--- src/rtl/gray_conv_pkg.sv ---
`default_nettype none
// ============================================================================
// Module      : gray_conv_pkg
// Description : Shared types, defaults and helper functions for the
//               arbitrated binary-to-Gray converter.
// Revision    : 1.0 - initial release
// ============================================================================
package gray_conv_pkg;

    localparam int DEF_WIDTH = 4;
    localparam int DEF_NREQ  = 4;
    localparam int DEF_ID_W  = $clog2(DEF_NREQ);

    // Helpers work on the widest supported vectors; callers zero-extend and
    // truncate, which leaves the Gray result of the narrower word unchanged.
    localparam int MAX_W    = 64;
    localparam int MAX_NREQ = 32;

    typedef enum logic [0:0] {
        ST_EMPTY = 1'b0,
        ST_FULL  = 1'b1
    } out_state_e;

    function automatic logic [MAX_W-1:0] bin2gray(input logic [MAX_W-1:0] bin);
        return bin ^ (bin >> 1);
    endfunction

    // Round-robin search: first set bit of valid starting at ptr, wrapping at nreq.
    function automatic logic rr_pick(
        input  logic [MAX_NREQ-1:0] valid,
        input  int                  ptr,
        input  int                  nreq,
        output int                  idx
    );
        logic found;
        found = 1'b0;
        idx   = 0;
        for (int k = 0; k < MAX_NREQ; k++) begin
            if (!found && (k < nreq) && valid[(ptr + k) % nreq]) begin
                found = 1'b1;
                idx   = (ptr + k) % nreq;
            end
        end
        return found;
    endfunction

endpackage
`default_nettype wire

--- src/rtl/gray_conv_arbiter_if.sv ---
`default_nettype none
// ============================================================================
// Module      : gray_conv_arbiter_if
// Description : Requester-side and result-side handshake bundle.
// Revision    : 1.0 - initial release
// ============================================================================
interface gray_conv_arbiter_if #(
    parameter int WIDTH = 4,
    parameter int NREQ  = 4
);
    localparam int ID_W = $clog2(NREQ);

    logic [NREQ-1:0]       req_valid;
    logic [NREQ*WIDTH-1:0] req_data;
    logic [NREQ-1:0]       req_ready;
    logic                  out_valid;
    logic [WIDTH-1:0]      out_data;
    logic [ID_W-1:0]       out_id;
    logic                  out_ready;

    modport master (
        output req_valid, req_data, out_ready,
        input  req_ready, out_valid, out_data, out_id
    );

    modport slave (
        input  req_valid, req_data, out_ready,
        output req_ready, out_valid, out_data, out_id
    );

endinterface
`default_nettype wire

--- src/rtl/gray_encode_core.sv ---
`default_nettype none
// ============================================================================
// Module      : gray_encode_core
// Description : Combinational binary-to-Gray encoder (shared datapath).
// Revision    : 1.0 - initial release
// ============================================================================
module gray_encode_core
    import gray_conv_pkg::*;
#(
    parameter int WIDTH = DEF_WIDTH
) (
    input  wire  [WIDTH-1:0] i_bin,
    output logic [WIDTH-1:0] o_gray
);

    assign o_gray = WIDTH'(bin2gray(MAX_W'(i_bin)));

endmodule
`default_nettype wire

--- src/rtl/gray_conv_arbiter.sv ---
`default_nettype none
// ============================================================================
// Module      : gray_conv_arbiter
// Description : Round-robin arbitration of NREQ requesters onto one Gray
//               encoder, with a registered, tagged result stage and counter.
// Revision    : 1.0 - initial release
// ============================================================================
module gray_conv_arbiter
    import gray_conv_pkg::*;
#(
    parameter int WIDTH = DEF_WIDTH,
    parameter int NREQ  = DEF_NREQ,
    parameter int CNT_W = 16
) (
    input  wire                 clk,
    input  wire                 rst,
    gray_conv_arbiter_if.slave  bus,
    output logic [CNT_W-1:0]    conv_count
);

    localparam int ID_W = $clog2(NREQ);

    out_state_e        state_q, state_d;
    logic [WIDTH-1:0]  out_data_q, out_data_d;
    logic [ID_W-1:0]   out_id_q, out_id_d;
    logic [ID_W-1:0]   rr_ptr_q, rr_ptr_d;
    logic [CNT_W-1:0]  cnt_q, cnt_d;

    logic              w_free;
    logic              w_found;
    logic              w_gnt;
    logic              w_accept;
    int                w_pick_idx;
    logic [ID_W-1:0]   w_gnt_id;
    logic [NREQ-1:0]   w_ready;
    logic [WIDTH-1:0]  w_gnt_bin;
    logic [WIDTH-1:0]  w_gnt_gray;

    // Grant is combinational so a draining result can be refilled in the
    // same cycle; it is also suppressed while reset is held.
    always_comb begin
        w_pick_idx = 0;
        w_free     = (state_q == ST_EMPTY) || bus.out_ready;
        w_found    = rr_pick(MAX_NREQ'(bus.req_valid), int'(rr_ptr_q), NREQ, w_pick_idx);
        w_gnt      = w_free && w_found && !rst;
        w_gnt_id   = ID_W'(w_pick_idx);
        w_ready    = '0;
        if (w_gnt) begin
            w_ready[w_gnt_id] = 1'b1;
        end
        w_gnt_bin  = bus.req_data[int'(w_gnt_id)*WIDTH +: WIDTH];
    end

    gray_encode_core #(
        .WIDTH (WIDTH)
    ) u_encode (
        .i_bin  (w_gnt_bin),
        .o_gray (w_gnt_gray)
    );

    always_comb begin
        w_accept   = (state_q == ST_FULL) && bus.out_ready;
        state_d    = state_q;
        out_data_d = out_data_q;
        out_id_d   = out_id_q;
        rr_ptr_d   = rr_ptr_q;
        cnt_d      = cnt_q + CNT_W'(w_accept);
        if (w_gnt) begin
            state_d    = ST_FULL;
            out_data_d = w_gnt_gray;
            out_id_d   = w_gnt_id;
            rr_ptr_d   = ID_W'((w_pick_idx + 1) % NREQ);
        end else if (w_accept) begin
            state_d    = ST_EMPTY;
        end
    end

    always_ff @(posedge clk or posedge rst) begin
        if (rst) begin
            state_q    <= ST_EMPTY;
            out_data_q <= '0;
            out_id_q   <= '0;
            rr_ptr_q   <= '0;
            cnt_q      <= '0;
        end else begin
            state_q    <= state_d;
            out_data_q <= out_data_d;
            out_id_q   <= out_id_d;
            rr_ptr_q   <= rr_ptr_d;
            cnt_q      <= cnt_d;
        end
    end

    assign bus.req_ready = w_ready;
    assign bus.out_valid = (state_q == ST_FULL);
    assign bus.out_data  = out_data_q;
    assign bus.out_id    = out_id_q;
    assign conv_count    = cnt_q;

endmodule
`default_nettype wire

--- src/flat_wrapper.sv ---
// flat-port wrapper written by rule: the top's interface ports become plain ports
module gray_conv_arbiter_flat import gray_conv_pkg::*;
#(
    parameter int WIDTH = DEF_WIDTH,
    parameter int NREQ  = DEF_NREQ,
    parameter int CNT_W = 16
)
  (clk, rst, conv_count, bus_req_valid, bus_req_data, bus_out_ready, bus_req_ready, bus_out_valid, bus_out_data, bus_out_id);
  gray_conv_arbiter_if #(.WIDTH(WIDTH), .NREQ(NREQ)) bus_i ();
  input  wire clk;
  input  wire rst;
  output logic [CNT_W-1:0] conv_count;
  input wire logic [$bits(bus_i.req_valid)-1:0] bus_req_valid;
  input wire logic [$bits(bus_i.req_data)-1:0] bus_req_data;
  input wire logic [$bits(bus_i.out_ready)-1:0] bus_out_ready;
  output wire logic [$bits(bus_i.req_ready)-1:0] bus_req_ready;
  output wire logic [$bits(bus_i.out_valid)-1:0] bus_out_valid;
  output wire logic [$bits(bus_i.out_data)-1:0] bus_out_data;
  output wire logic [$bits(bus_i.out_id)-1:0] bus_out_id;
  assign bus_i.req_valid = bus_req_valid;
  assign bus_i.req_data = bus_req_data;
  assign bus_i.out_ready = bus_out_ready;
  assign bus_req_ready = bus_i.req_ready;
  assign bus_out_valid = bus_i.out_valid;
  assign bus_out_data = bus_i.out_data;
  assign bus_out_id = bus_i.out_id;
  gray_conv_arbiter #(.WIDTH(WIDTH), .NREQ(NREQ), .CNT_W(CNT_W)) u_core (.clk(clk), .rst(rst), .bus(bus_i), .conv_count(conv_count));
endmodule
--- config.mk ---
export PLATFORM = asap7
export DESIGN_NAME = gray_conv_arbiter_flat
export DESIGN_NICKNAME = d
export VERILOG_FILES = /design/src/rtl/gray_conv_pkg.sv /design/src/rtl/gray_conv_arbiter_if.sv /design/src/rtl/gray_encode_core.sv /design/src/rtl/gray_conv_arbiter.sv /design/src/flat_wrapper.sv
export SDC_FILE = /design/constraint.sdc
export NUM_CORES = 1
export LEC_CHECK = 0
export BUFFER_PORTS_ARGS = -buffer_cell BUFx4_ASAP7_75t_R
export CORE_ASPECT_RATIO = 0.6
export CORE_MARGIN = 1
export CORE_UTILIZATION = 55
export CORNER = WC
export CTS_CLUSTER_DIAMETER = 8
export DETAILED_ROUTE_END_ITERATION = 12
export PLACE_DENSITY = 0.92
export SLEW_MARGIN = 30
export SYNTH_ARGS = -nofsm -noshare
export SYNTH_HDL_FRONTEND = slang
export SYNTH_SLANG_ARGS = --single-unit
--- constraint.sdc ---
# times in ps, capacitances in fF
create_clock -name clk -period 990 [get_ports clk]
set_input_delay 99 -clock clk [delete_from_list [all_inputs] [get_ports clk]]
set_output_delay 99 -clock clk [all_outputs]
set_load 2 [all_outputs]
--- asap7_excerpts/config.mk ---
# Excerpt of asap7/config.mk
# A value set with ?= is a default, which the design's own settings replace.
export DONT_USE_CELLS          = *x1p*_ASAP7* *xp*_ASAP7*
export DONT_USE_CELLS          += SDF* ICG*
export IO_PLACER_H             ?= M4
export IO_PLACER_V             ?= M5
export MIN_ROUTING_LAYER       ?= M2
export MIN_CLK_ROUTING_LAYER   ?= M4
export MAX_ROUTING_LAYER       ?= M7
--- asap7_excerpts/tech.lef ---
# Excerpt of asap7/lef/asap7_tech_1x_201209.lef
LAYER M2
  TYPE ROUTING ;
  DIRECTION HORIZONTAL ;
  WIDTH 0.018 ;
  PITCH 0.045 0.036 ;
END M2
LAYER M3
  TYPE ROUTING ;
  DIRECTION VERTICAL ;
  PITCH 0.036 ;
  WIDTH 0.018 ;
END M3
LAYER M4
  TYPE ROUTING ;
  DIRECTION HORIZONTAL ;
  PITCH 0.048 ;
  WIDTH 0.024 ;
END M4
LAYER M5
  TYPE ROUTING ;
  DIRECTION VERTICAL ;
  PITCH 0.048 ;
  WIDTH 0.024 ;
END M5
LAYER M6
  TYPE ROUTING ;
  DIRECTION HORIZONTAL ;
  PITCH 0.064 ;
  WIDTH 0.032 ;
END M6
LAYER M7
  TYPE ROUTING ;
  DIRECTION VERTICAL ;
  PITCH 0.064 ;
  WIDTH 0.032 ;
  TYPE ROUTING ;
  DIRECTION VERTICAL ;
END M7
# Excerpt of asap7/lef/asap7sc7p5t_28_R_1x_220121a.lef
SITE asap7sc7p5t
  CLASS CORE ;
  SIZE 0.054 BY 0.270 ;
END asap7sc7p5t
--- asap7_excerpts/setRC.tcl ---
# Excerpt of asap7/setRC.tcl
# Resistance in kohm and capacitance in fF, per um of wire. Final timing uses extracted values instead.
set_layer_rc -layer M2 -resistance 4.62311E-02 -capacitance 1.84542E-01
set_layer_rc -layer M3 -resistance 3.63251E-02 -capacitance 1.53955E-01
set_layer_rc -layer M4 -resistance 2.03083E-02 -capacitance 1.89434E-01
set_layer_rc -layer M5 -resistance 1.93005E-02 -capacitance 1.71593E-01
set_layer_rc -layer M6 -resistance 1.18619E-02 -capacitance 1.76146E-01
set_layer_rc -layer M7 -resistance 1.25311E-02 -capacitance 1.47030E-01
set_wire_rc -signal -resistance 3.23151E-02 -capacitance 1.73323E-01
set_wire_rc -clock -resistance 5.13971E-02 -capacitance 1.44549E-01
--- asap7_excerpts/cells.lib ---
/* Excerpt of the cell library that the flow read, with its values unchanged. It holds, for a
   selection of cell families, the type with the most instances after synthesis of run 1. Some cells
   of the worst setup path after synthesis of run 1 are included. Delay tables are given for some
   arcs of that path, cut to the rows and columns near its slews and loads. Of an arc's conditions,
   only those that set its delay on the path are kept. The other tables are samples, cut to their
   first index points. Units and nominal conditions, the same in each file, are given once.
   Everything else is left out. */
/* asap7/lib/NLDM/asap7sc7p5t_AO_RVT_SS_nldm_211120.lib.gz */
library (asap7sc7p5t_AO_RVT_SS_nldm_211120) {
  delay_model : table_lookup;
  capacitive_load_unit (1,ff);
  leakage_power_unit : "1pW";
  time_unit : "1ps";
  voltage_unit : "1V";
  nom_temperature : 100;
  nom_voltage : 0.63;
  operating_conditions (PVT_0P63V_100C) {
    process : 1;
    temperature : 100;
    voltage : 0.63;
  }
  cell (AO21x1_ASAP7_75t_R) {
    area : 0.08748;
    leakage_power () {
      value : 1595.57;
    }
    pin (Y) {
      direction : output;
      function : "(A1 * A2) + (B)";
    }
    pin (A1) {
      direction : input;
      capacitance : 0.514506;
    }
    pin (A2) {
      direction : input;
      capacitance : 0.528252;
    }
    pin (B) {
      direction : input;
      capacitance : 0.529141;
    }
  }
}
/* asap7/lib/NLDM/asap7sc7p5t_INVBUF_RVT_SS_nldm_220122.lib.gz */
library (asap7sc7p5t_INVBUF_RVT_SS_nldm_211120) {
  lu_table_template (delay_template_7x7_x1) {
    variable_1 : input_net_transition;
    variable_2 : total_output_net_capacitance;
  }
  cell (BUFx2_ASAP7_75t_R) {
    area : 0.0729;
    pin (Y) {
      direction : output;
      function : "A";
      timing () {
        related_pin : "A";
        timing_sense : positive_unate;
        timing_type : combinational;
        cell_rise (delay_template_7x7_x1) {
          index_1 ("10, 20");
          index_2 ("2.88, 5.76");
          values ( \
            "31.6256, 41.1868", \
            "35.1704, 44.8399" \
          );
        }
        cell_fall (delay_template_7x7_x1) {
          index_1 ("10, 20");
          index_2 ("1.44, 2.88");
          values ( \
            "29.3422, 33.9744", \
            "32.9584, 37.607" \
          );
        }
      }
    }
    pin (A) {
      direction : input;
      capacitance : 0.5065;
    }
  }
  cell (INVx1_ASAP7_75t_R) {
    area : 0.04374;
    leakage_power () {
      value : 707.158;
    }
    pin (Y) {
      direction : output;
      function : "!A";
      timing () {
        related_pin : "A";
        timing_sense : negative_unate;
        timing_type : combinational;
        cell_rise (delay_template_7x7_x1) {
          index_1 ("5, 10");
          index_2 ("5.76, 11.52, 23.04");
          values ( \
            "42.3144, 79.1168, 152.711", \
            "44.1006, 80.8881, 154.471" \
          );
        }
      }
    }
    pin (A) {
      direction : input;
      capacitance : 0.578766;
    }
  }
}
/* asap7/lib/NLDM/asap7sc7p5t_OA_RVT_SS_nldm_211120.lib.gz */
library (asap7sc7p5t_OA_RVT_SS_nldm_211120) {
  lu_table_template (delay_template_7x7_x1) {
    variable_1 : input_net_transition;
    variable_2 : total_output_net_capacitance;
  }
  cell (OA211x2_ASAP7_75t_R) {
    area : 0.11664;
    leakage_power () {
      value : 2244.72;
    }
    pin (Y) {
      direction : output;
      function : "(A1 * B * C) + (A2 * B * C)";
    }
    pin (A1) {
      direction : input;
      capacitance : 0.452518;
    }
    pin (A2) {
      direction : input;
      capacitance : 0.481403;
    }
    pin (B) {
      direction : input;
      capacitance : 0.364942;
    }
    pin (C) {
      direction : input;
      capacitance : 0.375156;
    }
  }
  cell (OA21x2_ASAP7_75t_R) {
    area : 0.10206;
    pin (Y) {
      direction : output;
      function : "(A1 * B) + (A2 * B)";
      timing () {
        related_pin : "B";
        timing_sense : positive_unate;
        timing_type : combinational;
        when : "(A1 * !A2)";
        cell_rise (delay_template_7x7_x1) {
          index_1 ("20, 40");
          index_2 ("1.44, 2.88");
          values ( \
            "35.238, 41.0318", \
            "40.1875, 45.9779" \
          );
        }
      }
    }
    pin (A1) {
      direction : input;
      capacitance : 0.513005;
    }
    pin (A2) {
      direction : input;
      capacitance : 0.542924;
    }
    pin (B) {
      direction : input;
      capacitance : 0.531608;
    }
  }
}
/* asap7/lib/NLDM/asap7sc7p5t_SEQ_RVT_SS_nldm_220123.lib */
library (asap7sc7p5t_SEQ_RVT_SS_nldm_220123) {
  power_lut_template (passive_power_template_7x1) {
    variable_1 : input_transition_time;
  }
  cell (DFFASRHQNx1_ASAP7_75t_R) {
    area : 0.37908;
    leakage_power () {
      value : 4004.39;
    }
    pin (QN) {
      direction : output;
      function : "IQN";
    }
    pin (CLK) {
      direction : input;
      capacitance : 0.433982;
      internal_power () {
        when : "(!D * !RESETN * !SETN * !QN)";
        rise_power (passive_power_template_7x1) {
          index_1 ("5, 10");
          values ( \
            "0.212268, 0.210696" \
          );
        }
      }
    }
    pin (D) {
      direction : input;
      capacitance : 0.527811;
    }
    pin (RESETN) {
      direction : input;
      capacitance : 0.704025;
    }
    pin (SETN) {
      direction : input;
      capacitance : 1.02641;
    }
    ff (IQN,IQNN) {
      clear : "!SETN";
      clocked_on : "CLK";
      next_state : "!D";
      preset : "!RESETN";
    }
  }
}
/* asap7/lib/NLDM/asap7sc7p5t_SIMPLE_RVT_SS_nldm_211120.lib.gz */
library (asap7sc7p5t_SIMPLE_RVT_SS_nldm_211120) {
  lu_table_template (delay_template_7x7_x1) {
    variable_1 : input_net_transition;
    variable_2 : total_output_net_capacitance;
  }
  cell (AND2x2_ASAP7_75t_R) {
    area : 0.08748;
    pin (Y) {
      direction : output;
      function : "(A * B)";
      timing () {
        related_pin : "A";
        timing_sense : positive_unate;
        timing_type : combinational;
        cell_rise (delay_template_7x7_x1) {
          index_1 ("160, 320");
          index_2 ("1.44, 2.88");
          values ( \
            "55.4536, 61.563", \
            "69.5772, 76.2501" \
          );
        }
      }
    }
    pin (A) {
      direction : input;
      capacitance : 0.447496;
    }
    pin (B) {
      direction : input;
      capacitance : 0.490388;
    }
  }
  cell (NAND2x1_ASAP7_75t_R) {
    area : 0.08748;
    pin (Y) {
      direction : output;
      function : "(!A) + (!B)";
      timing () {
        related_pin : "A";
        timing_sense : negative_unate;
        timing_type : combinational;
        cell_fall (delay_template_7x7_x1) {
          index_1 ("40, 80");
          index_2 ("2.88, 5.76");
          values ( \
            "29.7093, 42.6", \
            "37.6811, 52.6073" \
          );
        }
      }
    }
    pin (A) {
      direction : input;
      capacitance : 0.924899;
    }
    pin (B) {
      direction : input;
      capacitance : 0.924444;
    }
  }
  cell (OR3x1_ASAP7_75t_R) {
    area : 0.08748;
    pin (Y) {
      direction : output;
      function : "(A) + (B) + (C)";
      timing () {
        related_pin : "A";
        timing_sense : positive_unate;
        timing_type : combinational;
        cell_fall (delay_template_7x7_x1) {
          index_1 ("40, 80");
          index_2 ("0.72, 1.44, 2.88");
          values ( \
            "48.7704, 54.2611, 63.2867", \
            "58.1873, 64.1409, 73.3708" \
          );
        }
      }
    }
    pin (A) {
      direction : input;
      capacitance : 0.549179;
    }
    pin (B) {
      direction : input;
      capacitance : 0.510903;
    }
    pin (C) {
      direction : input;
      capacitance : 0.511424;
    }
  }
  cell (XNOR2x2_ASAP7_75t_R) {
    area : 0.16038;
    leakage_power () {
      value : 3279.96;
    }
    pin (Y) {
      direction : output;
      function : "(A * B) + (!A * !B)";
    }
    pin (A) {
      direction : input;
      capacitance : 0.902191;
    }
    pin (B) {
      direction : input;
      capacitance : 0.858791;
    }
  }
}
Word level (Yosys, flattened, before mapping) --
Index checks and enable logic that the tools add are counted.
Word-level totals: input port bits 23, output and inout bits 27, register bits 25, logic and storage cells 62
Cells by class: reduce and logical (&&, ||, !) cells 16, order comparisons 6, muxes and demuxes 24, shift-type cells 1, add/sub/neg operators 5, bitwise logic cells 5
Operators by type and width (number):
- $lt A3 B7 Y1 const B | 3
- $add A16 B1 Y16 | 1
- $shiftx A16 B5 Y4 | 1
- $mux W1 | 14
- $bmux W1 S3 | 3
- $mux W2 | 4
- $logic_and A1 B1 Y1 | 7
- $add A2 B2 Y2 const B | 3
- $lt A2 B6 Y1 const B | 1
- $reduce_or A2 Y1 | 3
- $logic_not A1 Y1 | 4
- $mux W4 | 1
- $xor A4 B3 Y4 | 1
- $and A1 B1 Y1 const A | 3
- $lt A2 B3 Y1 const B | 1
- $add A2 B1 Y2 const B | 1
- $bmux W1 S2 | 1
- $demux W1 S2 | 1
- $ge A2 B1 Y1 const B | 1
- $reduce_bool A2 Y1 | 1
- $logic_or A1 B1 Y1 | 1
- $not A1 Y1 | 1

Logic depth before layout (Yosys ltp) --
Gate-level depths: netlist of run 1.
word-level depth 19, mapped depth 9, gate-level depth less buffers 6

By module --
Synthesis of run 1 repeated with hierarchy kept, for this count alone.
Second synthesis, totals: cells, all modules 157, area total of the unflattened synthesis 22.234 sq um
By module, submodules not included:
- gray_conv_arbiter | instances 1, seq. area each 9.477 sq um, cells each 153, area an instance 21.637 sq um
- gray_encode_core | instances 1, seq. area each 0.000 sq um, cells each 4, area an instance 0.598 sq um

Worst setup path before layout of run 1 --
No wires, ideal clock.
kind input to register, start point input rst, end point register u_core.out_data_q[0], in the netlist u_core.bus.out_data[0], slack 449.7 ps, arrival 529.2 ps, setup time 11.2 ps, path buffers 2, stages on the path 8, required time 978.8 ps, cells stage by stage INVx1 AND2x2 OA21x2 BUFx2 NAND2x1 OR3x1 OA211x2 BUFx2
On the way: cells in the longest elaborated chain, start to end 2
Ends and longest elaborated chain:
- start, declared | line flat_wrapper.sv:11 | input wire rst;
- $logic_not A1 Y1 | line gray_conv_arbiter.sv:45 | w_gnt = w_free && w_found && !rst;
- $logic_and A1 B1 Y1 | line gray_conv_arbiter.sv:45
- end signal, assigned | line gray_conv_arbiter.sv:87 | out_data_q <= out_data_d;
- end, declared | line gray_conv_arbiter.sv:24 | logic [WIDTH-1:0] out_data_q, out_data_d;
Every way passes these cells. A chain may end at the register's enable or synchronous reset.

Worst setup path in the final report of run 1 --
start point register u_core.rr_ptr_q[0], end point output bus_req_ready[1]
On the way: cells in the longest elaborated chain, start to end 19, elaborated cells between the ends (all ways) 42, classes of those cells add/sub (3); order compare (2); mux (22); bitwise (3); reduce/logical (12)
Ends and longest elaborated chain:
- start, declared | line gray_conv_arbiter.sv:26 | logic [ID_W-1:0] rr_ptr_q, rr_ptr_d;
- start signal, assigned | line gray_conv_arbiter.sv:89 | rr_ptr_q <= rr_ptr_d;
- $add A2 B1 Y2 | line gray_conv_pkg.sv:39, gray_conv_pkg.sv:41
- $reduce_or A2 Y1 (no source line)
- $and A1 B1 Y1 (no source line)
- $bmux W1 S3 | line gray_conv_pkg.sv:39 | if (!found && (k < nreq) && valid[(ptr + k) % nreq]) begin
- $mux W1 (implied by the code) (2 in a row) | line gray_conv_pkg.sv:39
- $logic_and A1 B1 Y1 | line gray_conv_pkg.sv:39
- $mux W1 | line gray_conv_pkg.sv:39
- $logic_not A1 Y1 | line gray_conv_pkg.sv:39
- [2 not listed]
- $logic_not A1 Y1 | line gray_conv_pkg.sv:39
- $logic_and A1 B1 Y1 | line gray_conv_pkg.sv:39
- $mux W2 | line gray_conv_pkg.sv:39
- $lt A2 B3 Y1 (implied by the code) or $ge A2 B1 Y1 (tied branches) | line gray_conv_arbiter.sv:49 | w_ready[w_gnt_id] = 1'b1;
- $logic_and A1 B1 Y1 (implied by the code) | line gray_conv_arbiter.sv:49
- $mux W1 (implied by the code) | line gray_conv_arbiter.sv:49
- $demux W1 S2 | line gray_conv_arbiter.sv:49
- $mux W4 * | line gray_conv_arbiter.sv:48 | if (w_gnt) begin
- end, declared | line flat_wrapper.sv:16 | output wire logic [$bits(bus_i.req_ready)-1:0] bus_req_ready;
Every way passes the cells marked *; elsewhere a longest branch is shown, timed or not. The select of a mux whose other input is x is not followed.

The excerpt's cells in the synthesized netlist of run 1 --
Instances and area:
- INVx1 | number 30, area of all instances 1.312 sq um
- DFFASRHQNx1 | number 25, area of all instances 9.477 sq um
- OA211x2 | number 13, area of all instances 1.516 sq um
- XNOR2x2 | number 12, area of all instances 1.925 sq um
- AO21x1 | number 10, area of all instances 0.875 sq um
- BUFx2 | number 8, area of all instances 0.583 sq um
- OA21x2 | number 7, area of all instances 0.714 sq um
- AND2x2 | number 7, area of all instances 0.612 sq um
- OR3x1 | number 7, area of all instances 0.612 sq um
- NAND2x1 | number 6, area of all instances 0.525 sq um
- other types (16) | number 44, area of all instances 5.934 sq um
- all cells | number 169, area of all instances 24.086 sq um

Worst setup path after synthesis of run 1, arc by arc --
No wires, ideal clock.
Start of the path: kind input to register, input arrival 99.0 ps
Arcs:
- INVx1 | pins A to Y, edge in and out fall to rise, input transition 0.0 ps, fanout 26, load capacitance 18.05 fF, arc delay 119.1 ps, output arrival 218.1 ps
- AND2x2 | pins A to Y, edge in and out rise to rise, input transition 258.2 ps, fanout 3, load capacitance 2.22 fF, arc delay 67.6 ps, output arrival 285.7 ps
- OA21x2 | pins B to Y, edge in and out rise to rise, input transition 30.3 ps, fanout 1, load capacitance 0.51 fF, arc delay 34.0 ps, output arrival 319.7 ps
- BUFx2 | pins A to Y, edge in and out rise to rise, input transition 14.4 ps, fanout 9, load capacitance 5.35 fF, arc delay 41.4 ps, output arrival 361.2 ps
- NAND2x1 | pins A to Y, edge in and out rise to fall, input transition 43.5 ps, fanout 5, load capacitance 3.34 fF, arc delay 32.5 ps, output arrival 393.6 ps
- OR3x1 | pins A to Y, edge in and out fall to fall, input transition 59.8 ps, fanout 1, load capacitance 0.37 fF, arc delay 50.6 ps, output arrival 444.3 ps
- OA211x2 | pins C to Y, edge in and out fall to fall, input transition 16.4 ps, fanout 1, load capacitance 0.51 fF, arc delay 55.0 ps, output arrival 499.3 ps
- BUFx2 | pins A to Y, edge in and out fall to fall, input transition 19.7 ps, fanout 1, load capacitance 0.52 fF, arc delay 29.9 ps, output arrival 529.2 ps
At the end point: arrival 529.2 ps, required time 978.8 ps, slack 449.7 ps

==> results of run 1 <==
[stage by stage]
| stage | instances | power, mW |
|---|---|---|
| after global placement | 271 | 0.103 |
| after CTS | 275 | 0.113 |
| after floorplan | 193 | 0.0855 |
| after global routing | 275 | 0.117 |
| after detailed placement | 271 | 0.103 |
| final | 275 | 0.113 |
[report_power, final]
| part | total [mW] | internal [mW] | leakage, nW | switching, mW |
|---|---|---|---|---|
| clock network | 0.00993 | 0.00290 | 4.24 | 0.00703 |
| logic | 0.0611 | 0.0349 | 229 | 0.0259 |
| registers | 0.0416 | 0.0338 | 63.4 | 0.00774 |
[cell usage in the layout, fill, tap and decap left out, drive strengths merged]
cell type	Yosys	layout
BUF	8	53
OR2	4	4
NOR2	4	4
AO21	10	10
XNOR2	13	13
DFFASRHQN	25	25
OA21	7	7
AND3	5	5
AOI221	1	1
INV	30	31
OR4	3	3
AO211	4	4
AO221	1	1
OA211	13	13
NAND2	6	6
OR3	7	7
OAI21	5	5
OA31	3	3
AND2	7	7
TIEHI	1	25
AOI21	4	4
OR5	2	2
XOR2	6	6
[sequential cells by signal, summed over array words and instances, names as in the netlist]
| register | count |
|---|---|
| u_core.conv_count | 16 |
| u_core.bus.out_valid | 1 |
| u_core.rr_ptr_q | 2 |
| u_core.bus.out_data | 4 |
| u_core.bus.out_id | 2 |
[cell type report]
cell class              instances  area (µm²)
multi-input cells             105        12.7
fillers                       221        10.2
flip-flops and latches         25        9.48
repair buffers                 50        5.07
inverters                      30        1.31
tie cells                      25        1.09
well taps                      36        1.05
clock buffers                   3       0.219
clock inverters                 1      0.0875
[per-layer routing]
metal  GRT usage  up-vias  wire, µm
M6             0        0         0
M1             -      677         -
M3         0.118      140       189
M4        0.0299       37        49
M7             0        -         0
M2         0.180      957       168
M5        0.0321        0        27
[worst max-delay path by stage]
stage / endpoint / slack (ps) / depth (start not counted)
after floorplan: u_core.bus.out_data[0] / 450 / 8
after global placement: u_core.conv_count[15] / 452 / 6
after detailed placement: u_core.conv_count[15] / 444 / 6
after CTS: bus_req_ready[1] / 402 / 5
after global routing: bus_req_ready[0] / 379 / 5
final: bus_req_ready[1] / 399 / 5
[critical path: stages (launching register included)]
cell and delay (ps):
DFFASRHQNx1 129, AO21x1 48, NAND2x1 53, OAI21x1 94
AND3x1 49, BUFx4 42
[kinds of logic (layout without fill, tap and decap cells)]
| group | Yosys count | count (layout) | synth area share |
|---|---|---|---|
| xor+xnor | 19 | 19 | 0.127 |
| other cells | 1 | 25 | 0.00182 |
| simple gates | 38 | 38 | 0.146 |
| flops | 25 | 25 | 0.393 |
| compound gates | 48 | 48 | 0.253 |
| buf+inv | 38 | 84 | 0.0787 |
==> out/metrics.cfg, run 1 <==
[run_status]
status = complete, no violations

[timing]
finalSetupViolCount = 0
slew_headroom = 0.434
max_freq_mhz = 1690
setup_tns_ps = 0
hold_viol = 0
holdWs_ps = 69.6
slew_viol_final = 0
fin_crit_ps = 591
max_slew.worst_pin.slew_ps = 181
clock_skew_ps = 10.2
period_share = 0.597
finalWorstSetupSlack_ps = 399
rsz0062_at_grt = false

[routing]
dr_total_vias = 1811
routed_wirelength_um = 435
viasPerCell = 6.59
dr.pass1.iters = 4
wl_per_cell_um = 1.58
route.detailed.drc = 0
detail-route-antenna-nets = 0
drt_iter0_drc = 24

[critical_path]
crit_path_end_kind = primary output
crit_type = register to primary output
arrival_ps = 493
timing.rr.end = u_core.conv_count[15]
crit_path_start = u_core.rr_ptr_q[0]
cp_max_fo = 14
start_kind = register
reg2reg_from = u_core.bus.out_valid
crit_required_ps = 891
r2r_cells = 6
rrSetupSlack_ps = 438

[yosys]
synth_area_leaders = DFFASRHQNx1 (39%), XNOR2x2 (8.0%), OA211x2 (6.3%), INVx1 (5.4%), XOR2x2 (4.0%)
dominantRegCellSynth = DFFASRHQNx1
ys_ff_latch = 25
ys_seq_area_frac = 0.393
synth_top_area_share = 0.393
netlist_area_um2 = 24.1
synth_cell_types = 26
netlist.top_cell.by_area = DFFASRHQNx1
yosysMostFrequentCell = INVx1
netlist_instances = 169
ys_async_sr_fraction = 1.00
synth_commonest_cells = INVx1 (30), DFFASRHQNx1 (25), OA211x2 (13)
yosysWarnings = 1
avgSynthCellArea_um2 = 0.143

[hold_path]
hold_path_depth = 3
hold_path_end = u_core.bus.out_valid
hp-start = bus_out_ready
hold_path.class = primary input to register

[die]
initial_core_util = 0.585
chipWidth_um = 10.5
coreArea_um2 = 41.2
io_pins = 50
die-area_um2 = 75.1
rows = 18
chipHeight_um = 7.13

[clock_tree]
path_clk_slew_ps = 68
htreeDepth = 1
cts_buffers = 3
root_buffer = BUFx2
cts_sinks = 25
clk_latency_ps = 76
ctsResizeCount = 0
cts_setup_buffers = 0
clockBufferDepth = 2
cts_tree = done
cts_hold_buf = 0

[placement]
portBuffers = 49
finalWeightedCongestion = 0.539
dpl_cell_area_um2 = 30.7
hpwl_um = 361
dp_slack_ps = 444

[layout]
final_cell_area_um2 = 31.0
area_growth_pct = 28.6
final_util = 0.752
n_antenna_cell = 0
nNetsFinal = 263
drive_above_1_share = 0.477

[grt]
grt_max_degree = 27
grt_pass1_wl_um = 697
grt_usage = 0.0725
grt_overflow = 0
first_global_vias = 1604

[power]
cellLeakagePower_nw = 297
irDropWorstVdd_uv = 1100
powerDensity_nw_per_um2 = 3640

[run]
maxCapViolations = 0

Power figures use the tool's default switching activity.
==> inputs of run 2 (changes only) <==
CORE_UTILIZATION = 54   (was 55)
PLACE_DENSITY = 0.91   (was 0.92)
clock period = 600 ps   (was 990 ps; I/O delays follow)
==> out/metrics.cfg, run 2 (synthesized netlist as in run 1, its figures left out) <==
[hold_path]
hp-start = bus_out_ready  ; unchanged
hold_path_end = u_core.bus.out_valid  ; unchanged
hold_path_depth = 3  ; unchanged
hold_path.class = primary input to register  ; unchanged

[timing]
rsz0062_at_grt = false  ; unchanged
slew_headroom = 0.417  ; was 0.434
finalWorstSetupSlack_ps = 41.2  ; was 399 ps
period_share = 0.931
finalSetupViolCount = 0  ; unchanged
max_freq_mhz = 1790
max_slew.worst_pin.slew_ps = 187  ; was 181 ps
slew_viol_final = 0  ; unchanged
clock_skew_ps = 11.5  ; was 10.2 ps
hold_viol = 0  ; unchanged
fin_crit_ps = 559
setup_tns_ps = 0  ; unchanged

[run]
maxCapViolations = 0  ; unchanged

[layout]
seqCellArea_um2 = 9.48  ; unchanged
multi_input_area_um2 = 12.7  ; unchanged
largest_register_ffs = 16  ; unchanged
area_growth_pct = 29.4  ; was 28.6%
n_antenna_cell = 0  ; unchanged
fill_cells = 221  ; unchanged
drive_above_1_share = 0.479  ; was 0.477
nNetsFinal = 264  ; was 263
mostFrequentLayoutCell = BUFx4  ; unchanged
layout_common_cells = BUFx4 (49), INVx1 (30), DFFASRHQNx1 (25), TIEHIx1 (25), OA211x2 (13)  ; unchanged
fin_cells = 276  ; was 275

[grt]
first_global_vias = 1750  ; was 1,604
grt_max_degree = 26  ; was 27
grt_pass1_wl_um = 774  ; was 697 µm
grt_overflow = 0  ; unchanged
grt_usage = 0.0794  ; was 0.0725

[routing]
viasPerCell = 6.43  ; was 6.59
dr_total_vias = 1775  ; was 1,811
drt_iter0_drc = 31  ; was 24
route.detailed.drc = 0  ; unchanged
wl_per_cell_um = 1.70  ; was 1.58 µm
routed_wirelength_um = 470  ; was 435 µm
detail-route-antenna-nets = 0  ; unchanged
dr.pass1.iters = 2  ; was 4

[critical_path]
crit_cells = 5  ; unchanged
reg2reg_from = u_core.conv_count[3]  ; was u_core.bus.out_valid
slowest_delay_ps = 131  ; was 129 ps
start_kind = register  ; unchanged
crit_required_ps = 540  ; was 891 ps
timing.rr.end = u_core.conv_count[15]  ; unchanged
cp_max_fo = 14  ; unchanged
crit_path_end_kind = primary output  ; unchanged
crit_chain = AO21x1 > NAND2x1 > OAI21x1 > AND3x1 > BUFx4  ; unchanged
cp_top_family = compound AO/OA/AOI/OAI gates  ; unchanged
slowest_stage = DFFASRHQNx1  ; unchanged
crit_type = register to primary output  ; unchanged
worst-path-buf-inv = 1  ; unchanged
r2r_cells = 6  ; unchanged
arrival_ps = 499  ; was 493 ps
rrSetupSlack_ps = 61  ; was 438 ps

[clock_tree]
cts_buffers = 3  ; unchanged
cts_setup_buffers = 0  ; unchanged
ctsResizeCount = 0  ; unchanged
clockBufferDepth = 2  ; unchanged
clk_latency_ps = 75  ; was 76 ps
root_buffer = BUFx2  ; unchanged
path_clk_slew_ps = 69  ; was 68 ps
cts_hold_buf = 0  ; unchanged
cts_tree = done  ; unchanged
cts_sinks = 25  ; unchanged
htreeDepth = 1  ; unchanged

[power]
powerDensity_nw_per_um2 = 6140  ; was 3640 nW/µm²
irDropWorstVdd_uv = 2050  ; was 1100 µV
cellLeakagePower_nw = 301  ; was 297 nW
total_power_mw = 0.191  ; was 0.113 mW

[placement]
dp_slack_ps = 62.4  ; was 444 ps
finalWeightedCongestion = 0.507  ; was 0.539
hpwl_um = 393  ; was 361 µm
placedCellCount = 272  ; was 271
portBuffers = 49  ; unchanged

[die]
io_pins = 50  ; unchanged
rows = 18  ; unchanged
chipHeight_um = 7.17  ; was 7.13 µm
coreArea_um2 = 41.7  ; was 41.2 µm²
chipWidth_um = 10.6  ; was 10.5 µm
initial_core_util = 0.577  ; was 0.585
die-area_um2 = 76.2  ; was 75.1 µm²

[run_status]
status = complete, no violations  ; unchanged

-- run 2: worst max-delay path by stage --
stage,from,end,slack (ps)
final,u_core.rr_ptr_q[0],bus_req_ready[1],41
after global routing,u_core.rr_ptr_q[0],bus_req_ready[1],17
after floorplan,u_core.bus.out_valid,u_core.conv_count[15],68
after global placement,u_core.conv_count[3],u_core.conv_count[15],74
after detailed placement,u_core.conv_count[3],u_core.conv_count[15],62
after CTS,u_core.rr_ptr_q[0],bus_req_ready[1],49
-- run 2: worst reg2reg max path, stage by stage (launching register included) --
cell and delay, ps:
DFFASRHQNx1 113, OR2x2 49, OR5x2 97, OR5x2 101
OR4x2 83, OR3x1 55, XNOR2x1 20
-- run 2: cell type report --
cell class | instances | area share
timing repair buffer | 51 | 0.165
multi-input combinational | 105 | 0.406
tie | 25 | 0.0351
inverter | 30 | 0.0421
sequential | 25 | 0.304
tap | 36 | 0.0337
clock buffer | 4 | 0.0136
-- run 2: per-stage QoR --
step                      hold WS (ps)   util  area [µm²]
after floorplan                   80.4      -        25.1
after global placement            83.5  0.737        30.7
after detailed placement          85.0  0.737        30.7
after CTS                         37.4  0.747        31.2
after global routing              36.0  0.747        31.2
final                             40.1  0.747        31.2
-- run 2: routing by layer --
| metal | routed length [µm] | share of wire | track usage |
|---|---|---|---|
| M2 | 174 | 0.37 | 0.181 |
| M3 | 222 | 0.47 | 0.156 |
| M4 | 52 | 0.11 | 0.0345 |
| M5 | 21 | 0.045 | 0.0168 |
| M6 | 0 | 0 | 0 |
| M7 | 0 | 0 | 0 |
-- run 2: where the power goes --
group | switching, mW | total, mW | internal (mW)
Clock | 0.0112 | 0.0207 | 0.00952
Combinational | 0.0441 | 0.102 | 0.0578
Sequential | 0.0127 | 0.0685 | 0.0557
